This design was run with modified .lib files in place of the original ASAP7 PDK's. Gate delays, capacitances and power were changed (see the excerpt below), so these are not the results of the original ASAP7. The PDK's .lef, .gds and wire RC files are unchanged.

File: src/rtl/acc_pkg.sv
// Shared definitions for the accumulate sequencer: FSM state encoding and
// the index-width helpers used to size counters and interface fields.
package acc_pkg;

  typedef enum logic [1:0] {
    IDLE = 2'b00,
    RUN  = 2'b01,
    OUT  = 2'b10,
    DONE = 2'b11
  } state_e;

  // Ceiling log2; clog2(1) = 0.
  function automatic int clog2(input int value);
    int result;
    int rem;
    result = 0;
    rem    = value - 1;
    while (rem > 0) begin
      result = result + 1;
      rem    = rem >> 1;
    end
    return result;
  endfunction

  // Width of an index that spans 0..count-1, never narrower than one bit.
  function automatic int idx_w(input int count);
    return (clog2(count) < 1) ? 1 : clog2(count);
  endfunction

endpackage

File: src/rtl/acc_seq_ctrl_if.sv
// Control/status bundle between the accumulate sequencer and its datapath.
// The master drives run control and operand availability; the slave sequences.
interface acc_seq_ctrl_if
  import acc_pkg::*;
#(
  parameter int TAPS    = 4,
  parameter int NEURONS = 10
);

  localparam int TAP_W = idx_w(TAPS);
  localparam int NRN_W = idx_w(NEURONS);

  logic             start;
  logic             abort;
  logic             in_valid;
  logic             sel;
  logic             acc_en;
  logic             en;
  logic [TAP_W-1:0] tap_idx;
  logic [NRN_W-1:0] nrn_idx;
  logic             busy;
  logic             done;

  modport master (
    output start, abort, in_valid,
    input  sel, acc_en, en, tap_idx, nrn_idx, busy, done
  );

  modport slave (
    input  start, abort, in_valid,
    output sel, acc_en, en, tap_idx, nrn_idx, busy, done
  );

endinterface

File: src/rtl/mod_counter.sv
// Saturating up-counter 0..MAX with synchronous clear; `last` flags MAX so the
// owner can decide what happens at the end of the range.
module mod_counter
  import acc_pkg::*;
#(
  parameter  int MAX = 3,
  localparam int W   = idx_w(MAX + 1)
) (
  input  logic         clk,
  input  logic         rst_n,
  input  logic         clr,
  input  logic         inc,
  output logic [W-1:0] q,
  output logic         last
);

  logic [W-1:0] q_q;
  logic [W-1:0] q_d;

  assign last = (q_q == W'(MAX));
  assign q    = q_q;

  // Increment is suppressed at MAX so the index can never wrap.
  always_comb begin
    q_d = q_q;
    if (clr) begin
      q_d = '0;
    end else if (inc && !last) begin
      q_d = q_q + 1'b1;
    end
  end

  // NOTE: state registers use non-blocking (<=) so every flop samples the
  // pre-edge values; blocking here would create order-dependent races.
  always_ff @(posedge clk or negedge rst_n) begin
    if (!rst_n) begin
      q_q <= '0;
    end else begin
      q_q <= q_d;
    end
  end

endmodule

File: src/rtl/acc_seq_ctrl.sv
// Sequencer that walks TAPS operand pairs per neuron for NEURONS neurons,
// emitting accumulator load/add strobes, a per-neuron write and an end pulse.
module acc_seq_ctrl
  import acc_pkg::*;
#(
  parameter int TAPS    = 4,
  parameter int NEURONS = 10
) (
  input  logic          clk,
  input  logic          rst_n,
  acc_seq_ctrl_if.slave bus
);

  localparam int TAP_W = idx_w(TAPS);
  localparam int NRN_W = idx_w(NEURONS);

  state_e state_q;
  state_e state_d;

  logic             tap_clr;
  logic             tap_inc;
  logic             tap_last;
  logic [TAP_W-1:0] tap_q;

  logic             nrn_clr;
  logic             nrn_inc;
  logic             nrn_last;
  logic [NRN_W-1:0] nrn_q;

  mod_counter #(.MAX(TAPS - 1)) u_tap_cnt (
    .clk   (clk),
    .rst_n (rst_n),
    .clr   (tap_clr),
    .inc   (tap_inc),
    .q     (tap_q),
    .last  (tap_last)
  );

  mod_counter #(.MAX(NEURONS - 1)) u_nrn_cnt (
    .clk   (clk),
    .rst_n (rst_n),
    .clr   (nrn_clr),
    .inc   (nrn_inc),
    .q     (nrn_q),
    .last  (nrn_last)
  );

  always_ff @(posedge clk or negedge rst_n) begin
    if (!rst_n) begin
      state_q <= IDLE;
    end else begin
      state_q <= state_d;
    end
  end

  // NOTE: every signal driven here gets a default before the case so no
  // path leaves it unassigned, which would otherwise infer a latch.
  always_comb begin
    state_d = state_q;
    tap_clr = 1'b0;
    tap_inc = 1'b0;
    nrn_clr = 1'b0;
    nrn_inc = 1'b0;

    unique case (state_q)
      IDLE: begin
        tap_clr = 1'b1;
        nrn_clr = 1'b1;
        if (bus.start) begin
          state_d = RUN;
        end
      end

      RUN: begin
        if (bus.abort) begin
          state_d = IDLE;
          tap_clr = 1'b1;
          nrn_clr = 1'b1;
        end else if (bus.in_valid) begin
          if (tap_last) begin
            state_d = OUT;
          end else begin
            tap_inc = 1'b1;
          end
        end
      end

      OUT: begin
        if (bus.abort) begin
          state_d = IDLE;
          tap_clr = 1'b1;
          nrn_clr = 1'b1;
        end else if (nrn_last) begin
          state_d = DONE;
        end else begin
          state_d = RUN;
          tap_clr = 1'b1;
          nrn_inc = 1'b1;
        end
      end

      DONE: begin
        state_d = IDLE;
        tap_clr = 1'b1;
        nrn_clr = 1'b1;
      end

      default: begin
        state_d = IDLE;
        tap_clr = 1'b1;
        nrn_clr = 1'b1;
      end
    endcase
  end

  // Strobes decode straight from state so reset clears them without a clock.
  assign bus.acc_en  = (state_q == RUN) && bus.in_valid;
  assign bus.sel     = (state_q == RUN) && bus.in_valid && (tap_q == '0);
  assign bus.en      = (state_q == OUT);
  assign bus.done    = (state_q == DONE);
  assign bus.busy    = (state_q == RUN) || (state_q == OUT);
  assign bus.tap_idx = tap_q;
  assign bus.nrn_idx = nrn_q;

endmodule

File: src/flat_wrapper.sv
// flat-port wrapper written by rule: the top's interface ports become plain ports
module acc_seq_ctrl_flat import acc_pkg::*;
#(
  parameter int TAPS    = 4,
  parameter int NEURONS = 10
)
  (clk, rst_n, bus_start, bus_abort, bus_in_valid, bus_sel, bus_acc_en, bus_en, bus_tap_idx, bus_nrn_idx, bus_busy, bus_done);
  acc_seq_ctrl_if #(.TAPS(TAPS), .NEURONS(NEURONS)) bus_i ();
  input  logic clk;
  input  logic rst_n;
  input wire logic [$bits(bus_i.start)-1:0] bus_start;
  input wire logic [$bits(bus_i.abort)-1:0] bus_abort;
  input wire logic [$bits(bus_i.in_valid)-1:0] bus_in_valid;
  output wire logic [$bits(bus_i.sel)-1:0] bus_sel;
  output wire logic [$bits(bus_i.acc_en)-1:0] bus_acc_en;
  output wire logic [$bits(bus_i.en)-1:0] bus_en;
  output wire logic [$bits(bus_i.tap_idx)-1:0] bus_tap_idx;
  output wire logic [$bits(bus_i.nrn_idx)-1:0] bus_nrn_idx;
  output wire logic [$bits(bus_i.busy)-1:0] bus_busy;
  output wire logic [$bits(bus_i.done)-1:0] bus_done;
  assign bus_i.start = bus_start;
  assign bus_i.abort = bus_abort;
  assign bus_i.in_valid = bus_in_valid;
  assign bus_sel = bus_i.sel;
  assign bus_acc_en = bus_i.acc_en;
  assign bus_en = bus_i.en;
  assign bus_tap_idx = bus_i.tap_idx;
  assign bus_nrn_idx = bus_i.nrn_idx;
  assign bus_busy = bus_i.busy;
  assign bus_done = bus_i.done;
  acc_seq_ctrl #(.TAPS(TAPS), .NEURONS(NEURONS)) u_core (.clk(clk), .rst_n(rst_n), .bus(bus_i));
endmodule
File: config.mk
export PLATFORM = asap7
export DESIGN_NAME = acc_seq_ctrl_flat
export DESIGN_NICKNAME = d
export VERILOG_FILES = /design/src/rtl/acc_pkg.sv /design/src/rtl/acc_seq_ctrl_if.sv /design/src/rtl/mod_counter.sv /design/src/rtl/acc_seq_ctrl.sv /design/src/flat_wrapper.sv
export SDC_FILE = /design/constraint.sdc
export NUM_CORES = 1
export LEC_CHECK = 0
export BUFFER_PORTS_ARGS = -buffer_cell BUFx2_ASAP7_75t_R
export CAP_MARGIN = 20
export CORE_AREA = 1 1 5.1 5.3
export CORNER = TC
export CTS_CLUSTER_DIAMETER = 30
export DETAILED_ROUTE_END_ITERATION = 8
export DIE_AREA = 0 0 6.1 6.3
export PLACE_DENSITY = 0.72
export SETUP_SLACK_MARGIN = 50.0
export SYNTH_ARGS = -nofsm -noshare
export SYNTH_HDL_FRONTEND = slang
export SYNTH_SLANG_ARGS = --single-unit
export TC_NLDM_LIB_FILES = /design/modified/asap7sc7p5t_AO_RVT_TT_nldm_211120.lib /design/modified/asap7sc7p5t_INVBUF_RVT_TT_nldm_220122.lib /design/modified/asap7sc7p5t_OA_RVT_TT_nldm_211120.lib /design/modified/asap7sc7p5t_SIMPLE_RVT_TT_nldm_211120.lib /design/modified/asap7sc7p5t_SEQ_RVT_TT_nldm_220123.lib
File: constraint.sdc
# times in ps, capacitances in fF
create_clock -name clk -period 280 [get_ports clk]
set_clock_uncertainty 20 [all_clocks]
set_input_delay 0 -clock clk [delete_from_list [all_inputs] [get_ports clk]]
set_output_delay 0 -clock clk [all_outputs]
set_load 2 [all_outputs]
File: asap7_excerpts/config.mk
# From asap7/config.mk (excerpt)
# The design's config.mk overrides what is set with ?=.
export DONT_USE_CELLS          = *x1p*_ASAP7* *xp*_ASAP7*
export DONT_USE_CELLS          += SDF* ICG*
export IO_PLACER_H             ?= M4
export IO_PLACER_V             ?= M5
export PLACE_DENSITY ?= 0.60
export MIN_ROUTING_LAYER       ?= M2
export MIN_CLK_ROUTING_LAYER   ?= M4
export MAX_ROUTING_LAYER       ?= M7
File: asap7_excerpts/tech.lef
# From asap7/lef/asap7_tech_1x_201209.lef (excerpt)
LAYER M1
  TYPE ROUTING ;
  DIRECTION VERTICAL ;
  PITCH 0.036 ;
  WIDTH 0.018 ;
END M1
LAYER M2
  TYPE ROUTING ;
  DIRECTION HORIZONTAL ;
  WIDTH 0.018 ;
  PITCH 0.045 0.036 ;
END M2
LAYER M3
  TYPE ROUTING ;
  DIRECTION VERTICAL ;
  PITCH 0.036 ;
  WIDTH 0.018 ;
END M3
LAYER M4
  TYPE ROUTING ;
  DIRECTION HORIZONTAL ;
  PITCH 0.048 ;
  WIDTH 0.024 ;
END M4
LAYER M5
  TYPE ROUTING ;
  DIRECTION VERTICAL ;
  PITCH 0.048 ;
  WIDTH 0.024 ;
END M5
LAYER M6
  TYPE ROUTING ;
  DIRECTION HORIZONTAL ;
  PITCH 0.064 ;
  WIDTH 0.032 ;
END M6
LAYER M7
  TYPE ROUTING ;
  DIRECTION VERTICAL ;
  PITCH 0.064 ;
  WIDTH 0.032 ;
  TYPE ROUTING ;
  DIRECTION VERTICAL ;
END M7
# From asap7/lef/asap7sc7p5t_28_R_1x_220121a.lef (excerpt)
SITE asap7sc7p5t
  CLASS CORE ;
  SIZE 0.054 BY 0.270 ;
END asap7sc7p5t
File: asap7_excerpts/setRC.tcl
# From asap7/setRC.tcl (excerpt)
# kohm/um and fF/um, for estimates until the routed wires are extracted.
set_layer_rc -layer M2 -resistance 4.62311E-02 -capacitance 1.84542E-01
set_layer_rc -layer M3 -resistance 3.63251E-02 -capacitance 1.53955E-01
set_layer_rc -layer M4 -resistance 2.03083E-02 -capacitance 1.89434E-01
set_layer_rc -layer M5 -resistance 1.93005E-02 -capacitance 1.71593E-01
set_layer_rc -layer M6 -resistance 1.18619E-02 -capacitance 1.76146E-01
set_layer_rc -layer M7 -resistance 1.25311E-02 -capacitance 1.47030E-01
set_wire_rc -signal -resistance 3.23151E-02 -capacitance 1.73323E-01
set_wire_rc -clock -resistance 5.13971E-02 -capacitance 1.44549E-01
File: asap7_excerpts/modified/cells.lib
/* Modified .lib (not the original ASAP7 values) */
/* An excerpt, not the whole library; the values are the modified ones that the flow read. It holds,
   for a selection of cell families, the type with the most instances after synthesis of the first
   run. Some cells of the worst setup path after layout of the first run are included. Delay tables
   are given for some arcs of that path, cut to the rows and columns near its slews and loads.
   Further tables are examples, with their first few index points only. Units and nominal
   conditions, the same in each file, are given once. Everything else is left out. */
/* /design/modified/asap7sc7p5t_AO_RVT_TT_nldm_211120.lib (modified) */
library (asap7sc7p5t_AO_RVT_TT_nldm_211120) {
  delay_model : table_lookup;
  capacitive_load_unit (1,ff);
  leakage_power_unit : "1pW";
  time_unit : "1ps";
  voltage_unit : "1V";
  input_threshold_pct_fall : 50;
  input_threshold_pct_rise : 50;
  nom_voltage : 0.7;
  output_threshold_pct_fall : 50;
  output_threshold_pct_rise : 50;
  slew_lower_threshold_pct_fall : 10;
  slew_lower_threshold_pct_rise : 10;
  slew_upper_threshold_pct_fall : 90;
  slew_upper_threshold_pct_rise : 90;
  lu_table_template (delay_template_7x7_x1) {
    variable_1 : input_net_transition;
    variable_2 : total_output_net_capacitance;
  }
  cell (AOI21x1_ASAP7_75t_R) {
    area : 0.11664;
    leakage_power () {
      value : 91.4105;
    }
    pin (Y) {
      direction : output;
      function : "(!A1 * !B) + (!A2 * !B)";
      max_capacitance : 23.04;
      timing () {
        related_pin : "A1";
        timing_sense : negative_unate;
        timing_type : combinational;
        cell_rise (delay_template_7x7_x1) {
          index_1 ("5, 10");
          index_2 ("0.36, 0.72, 1.44");
          values ( \
            "7.23711, 8.59054, 11.1911", \
            "8.34178, 9.68238, 12.2985" \
          );
        }
      }
    }
    pin (A1) {
      direction : input;
      capacitance : 1.30165;
    }
    pin (A2) {
      direction : input;
      capacitance : 1.12705;
    }
    pin (B) {
      direction : input;
      capacitance : 1.32721;
    }
  }
}
/* /design/modified/asap7sc7p5t_INVBUF_RVT_TT_nldm_220122.lib (modified) */
library (asap7sc7p5t_INVBUF_RVT_TT_nldm_211120) {
  lu_table_template (delay_template_7x7_x1) {
    variable_1 : input_net_transition;
    variable_2 : total_output_net_capacitance;
  }
  cell (BUFx6f_ASAP7_75t_R) {
    area : 0.1458;
    leakage_power () {
      value : 302.861;
    }
    pin (Y) {
      direction : output;
      function : "A";
      max_capacitance : 184.32;
      timing () {
        related_pin : "A";
        timing_sense : positive_unate;
        timing_type : combinational;
        cell_rise (delay_template_7x7_x1) {
          index_1 ("5, 10");
          index_2 ("2.88, 5.76, 11.52");
          values ( \
            "9.10712, 10.6084, 13.245", \
            "10.1803, 11.6786, 14.3189" \
          );
        }
      }
    }
    pin (A) {
      direction : input;
      capacitance : 1.25098;
    }
  }
  cell (INVx1_ASAP7_75t_R) {
    area : 0.04374;
    leakage_power () {
      value : 40.4155;
    }
    pin (Y) {
      direction : output;
      function : "!A";
      max_capacitance : 46.08;
    }
    pin (A) {
      direction : input;
      capacitance : 0.855501;
    }
  }
  cell (INVx2_ASAP7_75t_R) {
    area : 0.05832;
    pin (Y) {
      direction : output;
      function : "!A";
      max_capacitance : 92.16;
      timing () {
        related_pin : "A";
        timing_sense : negative_unate;
        timing_type : combinational;
        cell_rise (delay_template_7x7_x1) {
          index_1 ("40, 80");
          index_2 ("1.44, 2.88, 5.76");
          values ( \
            "12.3412, 16.6693, 23.0833", \
            "16.6207, 22.6114, 31.6232" \
          );
        }
      }
    }
    pin (A) {
      direction : input;
      capacitance : 1.64608;
    }
  }
}
/* /design/modified/asap7sc7p5t_OA_RVT_TT_nldm_211120.lib (modified) */
library (asap7sc7p5t_OA_RVT_TT_nldm_211120) {
  lu_table_template (delay_template_7x7_x1) {
    variable_1 : input_net_transition;
    variable_2 : total_output_net_capacitance;
  }
  power_lut_template (power_template_7x7_x1) {
    variable_1 : input_transition_time;
    variable_2 : total_output_net_capacitance;
  }
  cell (OA21x2_ASAP7_75t_R) {
    area : 0.10206;
    leakage_power () {
      value : 204.495;
    }
    pin (Y) {
      direction : output;
      function : "(A1 * B) + (A2 * B)";
      max_capacitance : 92.16;
      timing () {
        related_pin : "A2";
        timing_sense : positive_unate;
        timing_type : combinational;
        cell_rise (delay_template_7x7_x1) {
          index_1 ("10, 20, 40, 80");
          index_2 ("1.44, 2.88, 5.76");
          values ( \
            "14.0537, 16.4049, 20.4753", \
            "16.0522, 18.4249, 22.4913", \
            "19.4931, 21.8983, 25.9949", \
            "24.014, 26.4376, 30.5672" \
          );
        }
      }
      internal_power () {
        related_pin : "B";
        when : "(!A1 * A2)";
        rise_power (power_template_7x7_x1) {
          index_1 ("5, 10");
          index_2 ("1.44, 2.88, 5.76");
          values ( \
            "0.106412, 0.111554, 0.116771", \
            "0.104143, 0.109131, 0.114481" \
          );
        }
      }
    }
    pin (A1) {
      direction : input;
      capacitance : 0.73773;
    }
    pin (A2) {
      direction : input;
      capacitance : 0.777905;
    }
    pin (B) {
      direction : input;
      capacitance : 0.76163;
    }
  }
}
/* /design/modified/asap7sc7p5t_SIMPLE_RVT_TT_nldm_211120.lib (modified) */
library (asap7sc7p5t_SIMPLE_RVT_TT_nldm_211120) {
  lu_table_template (delay_template_7x7_x1) {
    variable_1 : input_net_transition;
    variable_2 : total_output_net_capacitance;
  }
  power_lut_template (power_template_7x7_x1) {
    variable_1 : input_transition_time;
    variable_2 : total_output_net_capacitance;
  }
  cell (AND3x1_ASAP7_75t_R) {
    area : 0.08748;
    leakage_power () {
      value : 92.6992;
    }
    pin (Y) {
      direction : output;
      function : "(A * B * C)";
      max_capacitance : 46.08;
      internal_power () {
        related_pin : "C";
        rise_power (power_template_7x7_x1) {
          index_1 ("5, 10, 20");
          index_2 ("0.72, 1.44, 2.88");
          values ( \
            "0.0798043, 0.0832855, 0.0870272", \
            "0.07718, 0.0805017, 0.0842658", \
            "0.0733112, 0.0763249, 0.0781946" \
          );
        }
      }
    }
    pin (A) {
      direction : input;
      capacitance : 0.861042;
    }
    pin (B) {
      direction : input;
      capacitance : 0.807402;
    }
    pin (C) {
      direction : input;
      capacitance : 0.806343;
    }
  }
  cell (AND3x4_ASAP7_75t_R) {
    area : 0.20412;
    pin (Y) {
      direction : output;
      function : "(A * B * C)";
      max_capacitance : 184.32;
      timing () {
        related_pin : "A";
        timing_sense : positive_unate;
        timing_type : combinational;
        cell_rise (delay_template_7x7_x1) {
          index_1 ("5, 10, 20");
          index_2 ("2.88, 5.76, 11.52");
          values ( \
            "27.0683, 31.5909, 39.1097", \
            "28.6717, 33.0242, 40.531", \
            "31.7663, 36.2648, 43.7605" \
          );
        }
      }
    }
    pin (A) {
      direction : input;
      capacitance : 1.45257;
    }
    pin (B) {
      direction : input;
      capacitance : 1.39115;
    }
    pin (C) {
      direction : input;
      capacitance : 1.43779;
    }
  }
  cell (AND4x1_ASAP7_75t_R) {
    area : 0.10206;
    pin (Y) {
      direction : output;
      function : "(A * B * C * D)";
      max_capacitance : 46.08;
      timing () {
        related_pin : "A";
        timing_sense : positive_unate;
        timing_type : combinational;
        cell_rise (delay_template_7x7_x1) {
          index_1 ("20, 40");
          index_2 ("0.72, 1.44");
          values ( \
            "32.2814, 36.7039", \
            "37.8197, 42.3094" \
          );
        }
      }
    }
    pin (A) {
      direction : input;
      capacitance : 0.868145;
    }
    pin (B) {
      direction : input;
      capacitance : 0.806681;
    }
    pin (C) {
      direction : input;
      capacitance : 0.801984;
    }
    pin (D) {
      direction : input;
      capacitance : 0.828957;
    }
  }
  cell (NAND2x1_ASAP7_75t_R) {
    area : 0.08748;
    leakage_power () {
      value : 82.112;
    }
    pin (Y) {
      direction : output;
      function : "(!A) + (!B)";
      max_capacitance : 46.08;
      timing () {
        related_pin : "A";
        timing_sense : negative_unate;
        timing_type : combinational;
        cell_rise (delay_template_7x7_x1) {
          index_1 ("5, 10, 20");
          index_2 ("0.72, 1.44, 2.88");
          values ( \
            "6.74512, 8.67185, 12.4298", \
            "7.86013, 9.8501, 13.5955", \
            "10.238, 12.1904, 15.9823" \
          );
        }
      }
    }
    pin (A) {
      direction : input;
      capacitance : 0.970379;
    }
    pin (B) {
      direction : input;
      capacitance : 0.970524;
    }
  }
  cell (NOR2x1_ASAP7_75t_R) {
    area : 0.08748;
    leakage_power () {
      value : 52.5202;
    }
    pin (Y) {
      direction : output;
      function : "(!A * !B)";
      max_capacitance : 46.08;
      timing () {
        related_pin : "A";
        timing_sense : negative_unate;
        timing_type : combinational;
        cell_rise (delay_template_7x7_x1) {
          index_1 ("5, 10");
          index_2 ("0.72, 1.44");
          values ( \
            "6.93212, 9.02769", \
            "8.05518, 10.1673" \
          );
        }
      }
    }
    pin (A) {
      direction : input;
      capacitance : 1.46199;
    }
    pin (B) {
      direction : input;
      capacitance : 1.48508;
    }
  }
  cell (OR3x1_ASAP7_75t_R) {
    area : 0.08748;
    leakage_power () {
      value : 109.653;
    }
    pin (Y) {
      direction : output;
      function : "(A) + (B) + (C)";
      max_capacitance : 46.08;
      timing () {
        related_pin : "A";
        timing_sense : positive_unate;
        timing_type : combinational;
        cell_rise (delay_template_7x7_x1) {
          index_1 ("5, 10");
          index_2 ("0.72, 1.44");
          values ( \
            "11.442, 14.0739", \
            "12.8831, 15.51" \
          );
        }
      }
    }
    pin (A) {
      direction : input;
      capacitance : 0.65066;
    }
    pin (B) {
      direction : input;
      capacitance : 0.608368;
    }
    pin (C) {
      direction : input;
      capacitance : 0.608683;
    }
  }
  cell (TIEHIx1_ASAP7_75t_R) {
    area : 0.04374;
    leakage_power () {
      value : 0.850528;
    }
    pin (H) {
      direction : output;
      function : "1";
    }
  }
  cell (XOR2x2_ASAP7_75t_R) {
    area : 0.16038;
    leakage_power () {
      value : 196.222;
    }
    pin (Y) {
      direction : output;
      function : "(A * !B) + (!A * B)";
      max_capacitance : 92.16;
      timing () {
        related_pin : "A";
        timing_sense : positive_unate;
        timing_type : combinational;
        when : "!B";
        cell_rise (delay_template_7x7_x1) {
          index_1 ("5, 10");
          index_2 ("1.44, 2.88");
          values ( \
            "13.4384, 15.7175", \
            "14.1422, 16.4197" \
          );
        }
      }
    }
    pin (A) {
      direction : input;
      capacitance : 1.36284;
    }
    pin (B) {
      direction : input;
      capacitance : 1.43861;
    }
  }
}
/* /design/modified/asap7sc7p5t_SEQ_RVT_TT_nldm_220123.lib (modified) */
library (asap7sc7p5t_SEQ_RVT_TT_nldm_220123) {
  lu_table_template (delay_template_7x7) {
    variable_1 : input_net_transition;
    variable_2 : total_output_net_capacitance;
  }
  power_lut_template (passive_power_template_7x1) {
    variable_1 : input_transition_time;
  }
  cell (DFFASRHQNx1_ASAP7_75t_R) {
    area : 0.37908;
    leakage_power () {
      value : 401.091;
    }
    pin (QN) {
      direction : output;
      function : "IQN";
      max_capacitance : 46.08;
      timing () {
        related_pin : "CLK";
        timing_sense : non_unate;
        timing_type : rising_edge;
        cell_fall (delay_template_7x7) {
          index_1 ("5, 10, 20");
          index_2 ("2.88, 5.76");
          values ( \
            "74.6099, 89.5163", \
            "76.5294, 91.4357", \
            "80.2599, 95.1688" \
          );
        }
      }
    }
    pin (CLK) {
      direction : input;
      capacitance : 0.453641;
      internal_power () {
        when : "(!D * !RESETN * !SETN * !QN)";
        rise_power (passive_power_template_7x1) {
          index_1 ("5, 10");
          values ( \
            "0.229632, 0.227133" \
          );
        }
      }
    }
    pin (D) {
      direction : input;
      capacitance : 0.550445;
    }
    pin (RESETN) {
      direction : input;
      capacitance : 0.724994;
    }
    pin (SETN) {
      direction : input;
      capacitance : 1.05786;
    }
    ff (IQN,IQNN) {
      clear : "!SETN";
      clocked_on : "CLK";
      next_state : "!D";
      preset : "!RESETN";
    }
  }
}
The following results are with the modified .lib, not the original.
# Yosys cells after proc, flatten, opt, wreduce, memory -nomap -nowiden

Index checks and enable logic that the tools add are counted.

$add $sub $neg: 2
Eq/ne operators: 8
Muxes and demuxes: 22
Reduce and logical (&&, ||, !) cells: 14

Operators by type and width:

| cell                  | number |
|---|---|
| $mux W2               | 8 |
| $mux W1               | 9 |
| $mux W4               | 2 |
| $pmux W2 S4           | 1 |
| $eq A2 B2 Y1 const B  | 3 |
| $ne A3 B3 Y1 const B  | 2 |
| $add A4 B1 Y4 const B | 1 |
| $eq A4 B4 Y1 const B  | 1 |
| $logic_and A1 B1 Y1   | 4 |
| $logic_not A2 Y1      | 2 |
| $reduce_bool A2 Y1    | 2 |
| $reduce_or A2 Y1      | 2 |
| $pmux W1 S3           | 1 |
| $reduce_and A3 Y1     | 1 |
| $add A2 B1 Y2 const B | 1 |
| $eq A2 B1 Y1 const B  | 1 |
| $logic_not A1 Y1      | 2 |
| $ne A2 B2 Y1 const B  | 1 |
| $pmux W1 S2           | 1 |
| $logic_or A1 B1 Y1    | 1 |

Bits in registers: 8
Bits of input ports: 5
Logic and storage cells: 49

# Depth between registers and ports, before layout

Gate-level depths: netlist of the first run.

Depth in word-level cells: 8
Gate-level depth with buffers: 5
Mapped depth without buffers: 4

# By module

A second synthesis of the first run with hierarchy kept.

Cells, all modules: 72
Area total of the unflattened synthesis: 8.792 µm²

By module, submodules not included:

| module                         | times used | cells an instance | area an instance (µm²) |
|---|---|---|---|
| mod_counter (u_core.u_nrn_cnt) | 1          | 29                | 3.732 |
| acc_seq_ctrl                   | 1          | 31                | 3.543 |
| mod_counter (u_core.u_tap_cnt) | 1          | 12                | 1.516 |

# Least setup slack after synthesis of the first run

Ideal clock, no wire load.

Path kind: register to register
From: register u_core.u_nrn_cnt.q_q[3] (netlist: u_core.u_nrn_cnt.q[3])
To: register u_core.u_tap_cnt.q_q[0] (netlist: u_core.u_tap_cnt.q[0])
Library setup time: 21.1 ps
Arrival: 178.8 ps
Data required time: 238.9 ps
Setup slack: 60.1 ps
Stages on the path, launching flop included: 5
Buffers on the path: 0
Clock period less this slack: 219.9 ps
Cell sequence: DFFASRHQNx1 -> INVx2 -> AND4x1 -> OA21x2 -> AND3x4

Word-level cells in the longest chain between the ends: 5

Ends and longest elaborated chain:

| item                                          | line               | RTL |
|---|---|---|
| from (decl)                                   | mod_counter.sv:17  | `logic [W-1:0] q_q;` |
| from (signal assigned)                        | mod_counter.sv:39  | `q_q <= q_d;` |
| $eq A4 B4 Y1 *                                | mod_counter.sv:20  | `assign last = (q_q == W'(MAX));` |
| $mux W1 *                                     | acc_seq_ctrl.sv:93 | `end else if (nrn_last) begin` |
| $mux W1 *                                     | acc_seq_ctrl.sv:89 | `if (bus.abort) begin` |
| $pmux W1 S3 *                                 | acc_seq_ctrl.sv:65 | `unique case (state_q)` |
| $mux W2 or $reduce_bool A2 Y1 (tied branches) | --                 |  |
| to (signal assigned)                          | mod_counter.sv:39  |  |
| to (decl)                                     | mod_counter.sv:17  |  |

Mark *: on every way between the ends. The rest lies on a longest branch, timed or not.
A chain may end at the register's enable or synchronous reset.

# Final worst setup path of the first run

Ends and elaborated chain as after synthesis.

# Cells and area after synthesis of the first run, for the excerpt's cell types

Instances and area:

| library cell    | number | area (µm²) |
|---|---|---|
| DFFASRHQNx1     | 8      | 3.033 |
| INVx1           | 8      | 0.350 |
| AND3x1          | 6      | 0.525 |
| OA21x2          | 5      | 0.510 |
| INVx2           | 5      | 0.292 |
| NAND2x1         | 3      | 0.262 |
| OR3x1           | 3      | 0.262 |
| BUFx6f          | 2      | 0.292 |
| AOI21x1         | 2      | 0.233 |
| NOR2x1          | 2      | 0.175 |
| AND3x4          | 1      | 0.204 |
| XOR2x2          | 1      | 0.160 |
| AND4x1          | 1      | 0.102 |
| TIEHIx1         | 1      | 0.044 |
| other types (8) | 10     | 1.094 |
| all cells       | 58     | 7.538 |

# Cell delays on the worst setup path of the routed design of the first run

Extracted parasitics: loads include the wires, and delays are computed at the effective capacitance, not at the whole load.

Path kind: register to register
Launch clock arrival: 22.5 ps

Arcs:

| library cell | arc       | edges        | input wire delay (ps) | input transition (ps) | output load (fF) | cell delay (ps) |
|---|---|---|---|---|---|---|
| DFFASRHQNx1  | CLK to QN | rise to fall | 0.0                   | 10.1                  | 4.61             | 85.4 |
| INVx2        | A to Y    | fall to rise | 0.2                   | 57.4                  | 2.48             | 17.7 |
| AND4x1       | A to Y    | rise to rise | 0.3                   | 20.9                  | 1.18             | 35.3 |
| OA21x2       | A2 to Y   | rise to rise | 0.1                   | 20.9                  | 3.45             | 19.3 |
| AND3x4       | A to Y    | rise to rise | 0.3                   | 13.5                  | 0.61             | 26.3 |

Arrival: 207.4 ps
Data required time: 263.2 ps
Setup slack: 55.9 ps

The following results are with the modified .lib, not the original.
==> results of run 1 <==
[per-stage QoR]
step | cell area [µm²] | util, %
2_1_floorplan | 7.84 | -
5_1_grt | 10.9 | 66.8
3_3_place_gp | 9.62 | 58.7
4_1_cts | 10.9 | 66.2
6_report | 10.9 | 66.8
3_5_place_dp | 9.62 | 58.7
[state kept, by name (all words and copies together), names as in the netlist]
| register | cells |
|---|---|
| u_core.u_nrn_cnt.q | 4 |
| u_core.state_q | 2 |
| u_core.u_tap_cnt.q | 2 |
[power by group through the flow]
| stage | registers [µW] | logic [µW] | clock network [µW] |
|---|---|---|---|
| after detailed placement | 33.7 | 78.4 | 0 |
| after global placement | 33.5 | 78.2 | 0 |
| after floorplan | 30.0 | 70.0 | 0 |
| after global routing | 29.6 | 91.1 | 19.6 |
| after CTS | 33.4 | 81.0 | 18.9 |
| final | 29.3 | 87.5 | 18.9 |
[synthesized netlist by cell type]
cell         n  share of area [%]
AND4x1       1                1.4
INVx1        8                4.6
XOR2x2       1                2.1
NAND2x1      3                3.5
AOI21x1      2                3.1
AND2x4       1                1.9
OR3x1        3                3.5
AND5x1       1                1.5
OR2x2        1                1.2
AO21x1       1                1.2
OA211x2      1                1.5
OR5x1        1                1.5
DFFASRHQNx1  8                 40
NOR2x1       2                2.3
TIEHIx1      1               0.58
AND3x1       6                7.0
BUFx6f       2                3.9
INVx2        5                3.9
OA21x2       5                6.8
AND3x4       1                2.7
OAI21x1      3                4.6
BUFx2        1               0.97
[kinds of logic (layout without fill, tap and decap cells)]
logic type             Yosys count  in the layout
other                            1              8
AO/OA/AOI/OAI                   12             12
flip-flops                       8              8
XOR/XNOR                         1              1
AND/OR/NAND/NOR                 20             20
buffers and inverters           16             48
[worst max-delay path, cell delays in order, from the launching register on]
cell and delay [ps]:
DFFASRHQNx1 85, INVx2 18, AND4x1 35, OA21x2 19, AND3x4 26
[what timing repair did]
| action | 4_1_cts | 5_1_grt |
|---|---|---|
| hold buffers | 14 | 0 |
| endpoints found under the setup margin | 0 | 2 |
| setup buffers | 0 | 1 |
| hold endpoints to repair | 13 | 0 |
[layout make-up]
| cell class | count | share of cell area, % |
|---|---|---|
| multi-input cells | 33 | 31.6 |
| tie cells | 8 | 3.20 |
| flip-flops and latches | 8 | 27.7 |
| inverters | 13 | 5.86 |
| well taps | 30 | 7.99 |
| clock buffers | 3 | 2.00 |
| repair buffers | 32 | 21.7 |
[worst paths after layout]
path | endpoint
min in group asynchronous | u_core.u_tap_cnt.q[1]
setup / recovery | u_core.u_tap_cnt.q[0]
hold / removal | u_core.state_q[0]
hold reg to reg | u_core.u_nrn_cnt.q[3]
setup reg to reg | u_core.u_tap_cnt.q[0]
max in group asynchronous | u_core.state_q[1]
[per-layer routing]
layer / track usage [%] / vias up
M6: 0 / 0
M2: 11.1 / 336
M3: 10.3 / 52
M1: - / 258
M7: 0 / -
M5: 2.39 / 0
M4: 2.41 / 16
==> flow_summary.ini, run 1 <==
[yosys]
syn_inst = 58
syn_area_per_cell_um2 = 0.130
synth_compound_area_share_pct = 17.2
synthAdderAreaFrac_pct = 0
netlist_area_um2 = 7.54
ys_warn_count = 1
synth.ff_latch_count = 8
synth_comb_area_leader = simple AND/OR/NAND/NOR gates
synth-simple-area-share_pct = 26.5
synthXorXnorAreaFrac_pct = 2.13
synthDistinctLibCells = 22
ys_seq_area_share_pct = 40.2

[timing]
worst_pin_slew_ps = 73.1
fmax_mhz = 4460
relSlewSlack_pct = 77.1
tns_ps = 0
drv_slew = 0
min_period_over_period_pct = 80.0
hold_violations = 0
rsz0062_at_grt = no
finalSetupViolCount = 0
setup_slack_ps = 55.9
fin_hold_ws_ps = 2.53
period_needed_ps = 224

[power]
internal_power_uw = 65.5
switching_share_pct = 51.7
ir_drop_mv = 4.63
seqPwrFrac_pct = 21.6
power.share.combinational_pct = 64.5
powerDensity_nw_per_um2 = 12400
p_leak_uw = 0.00776
pwr-share-clk_pct = 13.9
power_uw = 136
p_sw_uw = 70.1

[clock_tree]
h-tree-depth = 1
numCtsBuffers = 3
cts_buffer_depth = 2
cts_tree = done
clk_pin_slew_worst_paths_ps = 10
cts_root_buffer = BUFx2
clkLatencyLatePin_ps = 23
cts_sinks = 8
cts_resized = 0

[global_routing]
grt_pass1_wl_um = 254
grt_usage_pct = 5.32
grt_pass1_vias = 613
grt_max_degree = 9
overflow = 0

[critical_path]
worstReg2RegStart = u_core.u_nrn_cnt.q[3]
r2r_cells = 4
crit_type = reg2reg
cp.required_ps = 263
critPathCaptureType = flop
worstPathArrival_ps = 207
regToRegSetupSlack_ps = 56
critPathLaunchType = flop
cp_max_fo = 3
crit_start = u_core.u_nrn_cnt.q[3]

[detailed_routing]
routed-wl-m4_um = 17
first_iter_violations = 7
dr.pass1.iters = 3
wirelength_um = 150
m3_length_um = 73
wire_per_inst_um = 1.18
vias = 662
wl_m2_um = 50
route.top_layer_used = M5
vias_per_cell = 5.21
drtAntennaViolNets = 0
drc_errors = 0

[hold_path]
whs_path_depth = 5
min_path_type = in2reg
hp-start = bus_start

[floorplanning]
fp.coreArea_um2 = 16.4
ioPinCount = 16
die_w_um = 6.10
initial_core_util_pct = 46.0
rows = 15
die_area_um2 = 38.4
die-height_um = 6.30

[cells_and_area]
areaGrowthSynthToFinish_pct = 45.3
layout_common_cells = 32 x BUFx2, 8 x INVx1, 8 x DFFASRHQNx1, 8 x TIEHIx1, 6 x AND3x1
drive_gt1_share_pct = 51.5
nFillCells = 98
nNetsFinal = 104
final_common_cell = BUFx2
multi_input_area_um2 = 3.46
final_cells = 127
antennaDiodeCount = 0
register_area_um2 = 3.03

[placed_design]
dp.cells = 109
port_buffers = 15
hpwlAfterDp_um = 115
globalplace.congestion = 0.458
dpl_worst_slack_ps = 54.1

[run]
max_cap_violations = 0

[run_status]
status = finished, final reports clean
(Power assumes the default switching activity.)
==> run 2, diff against run 1 <==
ABC_AREA = 1   (was default)
CORE_AREA = default   (was 1 1 5.1 5.3)
CORE_MARGIN = 1   (was default)
CORE_UTILIZATION = 48   (was default)
DIE_AREA = default   (was 0 0 6.1 6.3)
PLACE_DENSITY = 0.76   (was 0.72)
clock period = 200 ps   (was 280 ps; I/O delays follow)
The following results are with the modified .lib, not the original.
==> run 2 against run 1 <==
Against the previous run:
- count of clock-buffer cells in the layout stayed put
- sequential share of layout area is 8.9 points lower
- synthesized cell count is 24% higher
- critical path depth is 3 higher
- global-route usage is 2.2 points higher
- routed wire length is 80% higher
- combinational power grew to 3.0 times the previous value
- register-to-register slack worse by 51 ps
- synthesized area is 21% higher
- flip-flop and latch count stayed put
- cell count is 33% higher
- power is 150% higher
- critical path type unchanged
- highest routed layer unchanged
==> flow_summary.ini, run 2 <==
[detailed_routing]
drc_errors = 0
drtAntennaViolNets = 0
first_iter_violations = 12
vias_per_cell = 5.30
wirelength_um = 270
dr.pass1.iters = 3
wire_per_inst_um = 1.60
vias = 896

[cells_and_area]
nNetsFinal = 146
antennaDiodeCount = 0
areaGrowthSynthToFinish_pct = 77.4
design_area_um2 = 16.2
nFillCells = 51
post-route-util_pct = 92.4
multi_input_area_um2 = 5.41
register_area_um2 = 3.03
drive_gt1_share_pct = 59.7
layout_common_cells = 26 x BUFx2, 26 x BUFx3, 14 x NAND2x1
largest_register_ffs = 4

[yosys]
synthAdderAreaFrac_pct = 0
synth_compound_area_share_pct = 13.4
yosys.area.top_type = DFFASRHQNx1
synth.ff_latch_count = 8
synthTopCellsByCount = 14 x NAND2x1, 11 x INVx1, 8 x DFFASRHQNx1
synth_flop_cell = DFFASRHQNx1
syn_area_per_cell_um2 = 0.127
synthXorXnorAreaFrac_pct = 3.52
yosysMostFrequentCell = NAND2x1
synth-simple-area-share_pct = 38.2
synth_comb_area_leader = simple AND/OR/NAND/NOR gates
ys_warn_count = 1
ys_seq_area_share_pct = 33.3
netlist_area_um2 = 9.11
synthTopCellsByArea = DFFASRHQNx1 33%, NAND2x1 13%, NAND3x1 12%
synthDistinctLibCells = 18
synthArstFlopShare_pct = 100
syn_inst = 72
synth_top_cell_area_share_pct = 33.3

[clock_tree]
numCtsBuffers = 3
clkLatencyLatePin_ps = 23
cts_sinks = 8
clk_pin_slew_worst_paths_ps = 11
cts_buffer_depth = 2
h-tree-depth = 1
cts_root_buffer = BUFx2
cts_tree = done

[global_routing]
overflow = 0
grt_pass1_vias = 838
grt_usage_pct = 7.50
grt_max_degree = 9
grt_pass1_wl_um = 373

[critical_path]
worstPathArrival_ps = 179
r2r_end = u_core.u_nrn_cnt.q[1]
worstReg2RegStart = u_core.state_q[1]
regToRegSetupSlack_ps = 5
crit_type = reg2reg
r2r_cells = 7
critPathLaunchType = flop
cp.required_ps = 184
cp_max_fo = 4
critPathCaptureType = flop

[hold_path]
hp-start = bus_in_valid
min_path_type = in2reg
holdPathEnd = u_core.u_tap_cnt.q[0]
whs_path_depth = 8

[timing]
drv_slew = 0
relSlewSlack_pct = 87.6
rsz0062_at_grt = yes
worst_pin_slew_ps = 39.8
min_period_over_period_pct = 97.4
finalSetupViolCount = 0
tns_ps = 0
period_needed_ps = 195
hold_violations = 0
fmax_mhz = 5130

[floorplanning]
rows = 15
initial_core_util_pct = 52.1
die_w_um = 6.36
ioPinCount = 16
die_area_um2 = 40.4
fp.coreArea_um2 = 17.5
die-height_um = 6.36

[run]
max_cap_violations = 0

[power]
ir_drop_mv = 9.46
powerDensity_nw_per_um2 = 20600
p_leak_uw = 0.0135

[placed_design]
hpwlAfterDp_um = 133
port_buffers = 15
place_area_um2 = 12.3
globalplace.congestion = 0.497

[run_status]
status = finished, final reports clean
run 2: cell count changes after synthesis, sizes merged, moves of 2 or more:
cell   change
BUF        -2
INV        +4
OA21       -3
AND3       -6
XNOR2      +2
NAND3      +7
NAND2     +12
NOR2       +5
OAI21      +3
run 2: kinds of logic (layout without fill, tap and decap cells):
logic type,Yosys count,in the layout
compound gates,11,11
simple gates,32,32
other cells,1,8
flops,8,8
buf+inv,18,78
xor+xnor,2,2
run 2: layout make-up:
cell class,instances,area share (%)
repair buffers,58,32.6
tie cells,8,2.16
flip-flops and latches,8,18.8
multi-input cells,45,33.5
clock buffers,3,1.35
well taps,30,5.41
inverters,17,6.31
run 2: what timing repair did:
action	CTS	global route
resized for setup	17	8
endpoints found under the setup margin	16	18
setup buffers	13	5
pin swaps	8	6
hold buffers	14	0
gates cloned	0	0
endpoints found under the hold margin	16	0
run 2: power by group:
group,internal (µW),leakage [µW],total (µW),switching (µW)
Combinational,105,0.0117,265,160
Clock,9.95,0.000151,27.3,17.3
Sequential,37.6,0.00163,41.6,4.00
Total,152,0.0135,334,181
run 2: critical path: stages, from the launching register on:
cell,delay (ps)
DFFASRHQNx1,69
BUFx3,18
BUFx6f,10
NOR2x2,9
OAI21x1,14
NAND2x2,17
INVx4,9
OAI21x1,8
run 2: through the flow:
stage	setup slack, ps	hold WS (ps)	total power (µW)	cells
after floorplan	-17.4	-43.5	186	79
after global placement	3.80	-31.1	222	134
after detailed placement	-1.41	-30.9	224	134
after CTS	11.6	2.72	313	164
after global routing	1.49	7.26	344	169
final	5.19	5.76	334	169
run 2: worst max-delay path by stage:
stage / to / start / slack, ps / cells after the start
after floorplan: u_core.u_nrn_cnt.q[1] / u_core.state_q[0] / -17 / 6
after global placement: u_core.u_tap_cnt.q[1] / u_core.u_nrn_cnt.q[3] / 4 / 5
after detailed placement: u_core.u_tap_cnt.q[1] / u_core.u_nrn_cnt.q[3] / -1 / 5
after CTS: u_core.u_nrn_cnt.q[3] / u_core.state_q[1] / 12 / 6
after global routing: u_core.u_nrn_cnt.q[1] / u_core.state_q[1] / 1 / 6
final: u_core.u_nrn_cnt.q[1] / u_core.state_q[1] / 5 / 7
run 2: layer usage:
layer / global-route usage, % / up-vias / wire [µm]
M3: 15.4 / 62 / 148
M4: 2.89 / 16 / 24
M6: 0 / 0 / 0
M7: 0 / - / 0
M5: 3.90 / 0 / 9
M1: - / 342 / -
M2: 14.4 / 476 / 87
==> run 3, diff against run 2 <==
ABC_CLOCK_PERIOD_IN_PS = 200   (was default)
CELL_PAD_IN_SITES_DETAIL_PLACEMENT = 1   (was default)
CELL_PAD_IN_SITES_GLOBAL_PLACEMENT = 1   (was default)
CORE_UTILIZATION = 37   (was 48)
PLACE_DENSITY = 0.75   (was 0.76)
The following results are with the modified .lib, not the original.
==> run 3 against run 2 <==
Against the previous run:
- fmax rose by 0.29%
- flip-flop and latch count did not move
- setup slack improved by 0.57 ps
- hold slack got worse by 1.5 ps
- die area rose by 20%
- first-iteration DRC count fell by 75%
- register-to-register slack barely moved
==> flow_summary.ini, run 3 (same netlist as run 2, synthesis figures left out) <==
[placed_design]
place_area_um2 = 12.5
globalplace.congestion = 0.461
port_buffers = 15
hpwlAfterDp_um = 147

[cells_and_area]
post-route-util_pct = 69.3
areaGrowthSynthToFinish_pct = 81.6
layout_common_cells = 30 x BUFx3, 25 x BUFx2, 13 x NAND2x1
final_common_cell = BUFx3
nNetsFinal = 148
drive_gt1_share_pct = 61.0
largest_register_ffs = 4
design_area_um2 = 16.5
antennaDiodeCount = 0

[timing]
finalSetupViolCount = 0
period_needed_ps = 194
drv_slew = 0
hold_violations = 0
fmax_mhz = 5150
relSlewSlack_pct = 87.4
min_period_over_period_pct = 97.1
fin_hold_ws_ps = 4.29
rsz0062_at_grt = yes
worst_pin_slew_ps = 40.3

[critical_path]
critPathCaptureType = flop
worstPathArrival_ps = 179
crit_type = reg2reg
crit_slowest_cell = DFFASRHQNx1
path_common_cell = OAI21x1
worstPathCellList = BUFx3 > NOR2x2 > OAI21x1 > NAND2x2 > INVx4 > OAI21x1
r2r_cells = 6
cp.required_ps = 184
cp_max_fo = 4
max_stage_delay_ps = 67
critPathLaunchType = flop

[floorplanning]
die_w_um = 6.96
die-height_um = 6.96
initial_core_util_pct = 38.2
die_area_um2 = 48.5
ioPinCount = 16
rows = 18
fp.coreArea_um2 = 23.9

[detailed_routing]
drtAntennaViolNets = 0
drc_errors = 0
wirelength_um = 277
vias_per_cell = 4.95
dr.pass1.iters = 2
first_iter_violations = 3
vias = 876
wire_per_inst_um = 1.56

[run]
max_cap_violations = 0

[power]
power_uw = 337
ir_drop_mv = 10.8
powerDensity_nw_per_um2 = 20400
p_leak_uw = 0.0137

[clock_tree]
cts_sinks = 8
clkLatencyLatePin_ps = 24
clk_pin_slew_worst_paths_ps = 12
cts_tree = done
cts_buffer_depth = 2
cts_root_buffer = BUFx2
h-tree-depth = 1
numCtsBuffers = 3

[hold_path]
min_path_type = in2reg
whs_path_depth = 5

[global_routing]
grt_pass1_vias = 904
overflow = 0
grt_max_degree = 9
grt_usage_pct = 6.91
grt_pass1_wl_um = 412

[run_status]
status = finished, final reports clean
==> run 3: cell count changes in the layout (fill, tap and decap cells not counted), sizes merged <==
cell  change
BUF       +2
==> run 3: power breakdown <==
part	total, µW	internal (µW)	switching, µW
sequential	41.2	37.6	3.60
combinational	266	105	161
clock	29.7	9.99	19.7
total	337	153	184
==> run 3: path summary, 6_finish.rpt <==
check | to | slack (ps) | start
hold / removal | u_core.state_q[1] | 4 | bus_start
setup / recovery | u_core.u_nrn_cnt.q[1] | 6 | u_core.state_q[1]
min in group asynchronous | u_core.u_tap_cnt.q[1] | 6 | rst_n
setup reg to reg | u_core.u_nrn_cnt.q[1] | 6 | u_core.state_q[1]
hold reg to reg | u_core.u_tap_cnt.q[1] | 48 | u_core.u_tap_cnt.q[1]
max in group asynchronous | u_core.u_nrn_cnt.q[1] | 136 | rst_n
==> run 3: area by class of cell <==
cell class	count	area, µm²
fillers	204	7.33
clock buffers	3	0.219
repair buffers	60	5.37
multi-input cells	45	5.53
flip-flops and latches	8	3.03
inverters	17	1.01
well taps	36	1.05
tie cells	8	0.350
==> run 3: stage by stage <==
step | worst slack, ps | cells | TNS [ps]
6_report | 5.76 | 177 | 0
3_5_place_dp | 0.315 | 140 | 0
5_1_grt | 0.418 | 177 | 0
2_1_floorplan | -17.4 | 79 | -76.2
4_1_cts | 9.07 | 172 | 0
3_3_place_gp | 3.85 | 140 | 0
==> run 3: metal layers <==
| layer | part of all wire [%] | GRT usage (%) | wire (µm) | vias to the layer above |
|---|---|---|---|---|
| M7 | 0 | 0 | 0 | - |
| M6 | 0 | 0 | 0 | 0 |
| M5 | 3.6 | 2.78 | 10 | 0 |
| M4 | 5.1 | 2.38 | 14 | 15 |
| M3 | 56 | 16.2 | 156 | 38 |
| M2 | 35 | 11.9 | 96 | 476 |
| M1 | - | - | - | 347 |
==> run 3: worst max-delay path, delay by kind of cell, from the launching register on <==
kind | cells | cell delay [ps]
AND/OR/NAND/NOR | 2 | 29
AO/OA/AOI/OAI | 2 | 24
buffers and inverters | 2 | 30
flip-flops | 1 | 67
==> run 3: repair_timing <==
item / in CTS / in global routing
hold buffers: 14 / 0
setup buffers: 15 / 5
setup endpoints to repair: 17 / 19
hold endpoints to repair: 16 / 0
gates resized for setup: 12 / 14
pin swaps: 6 / 7
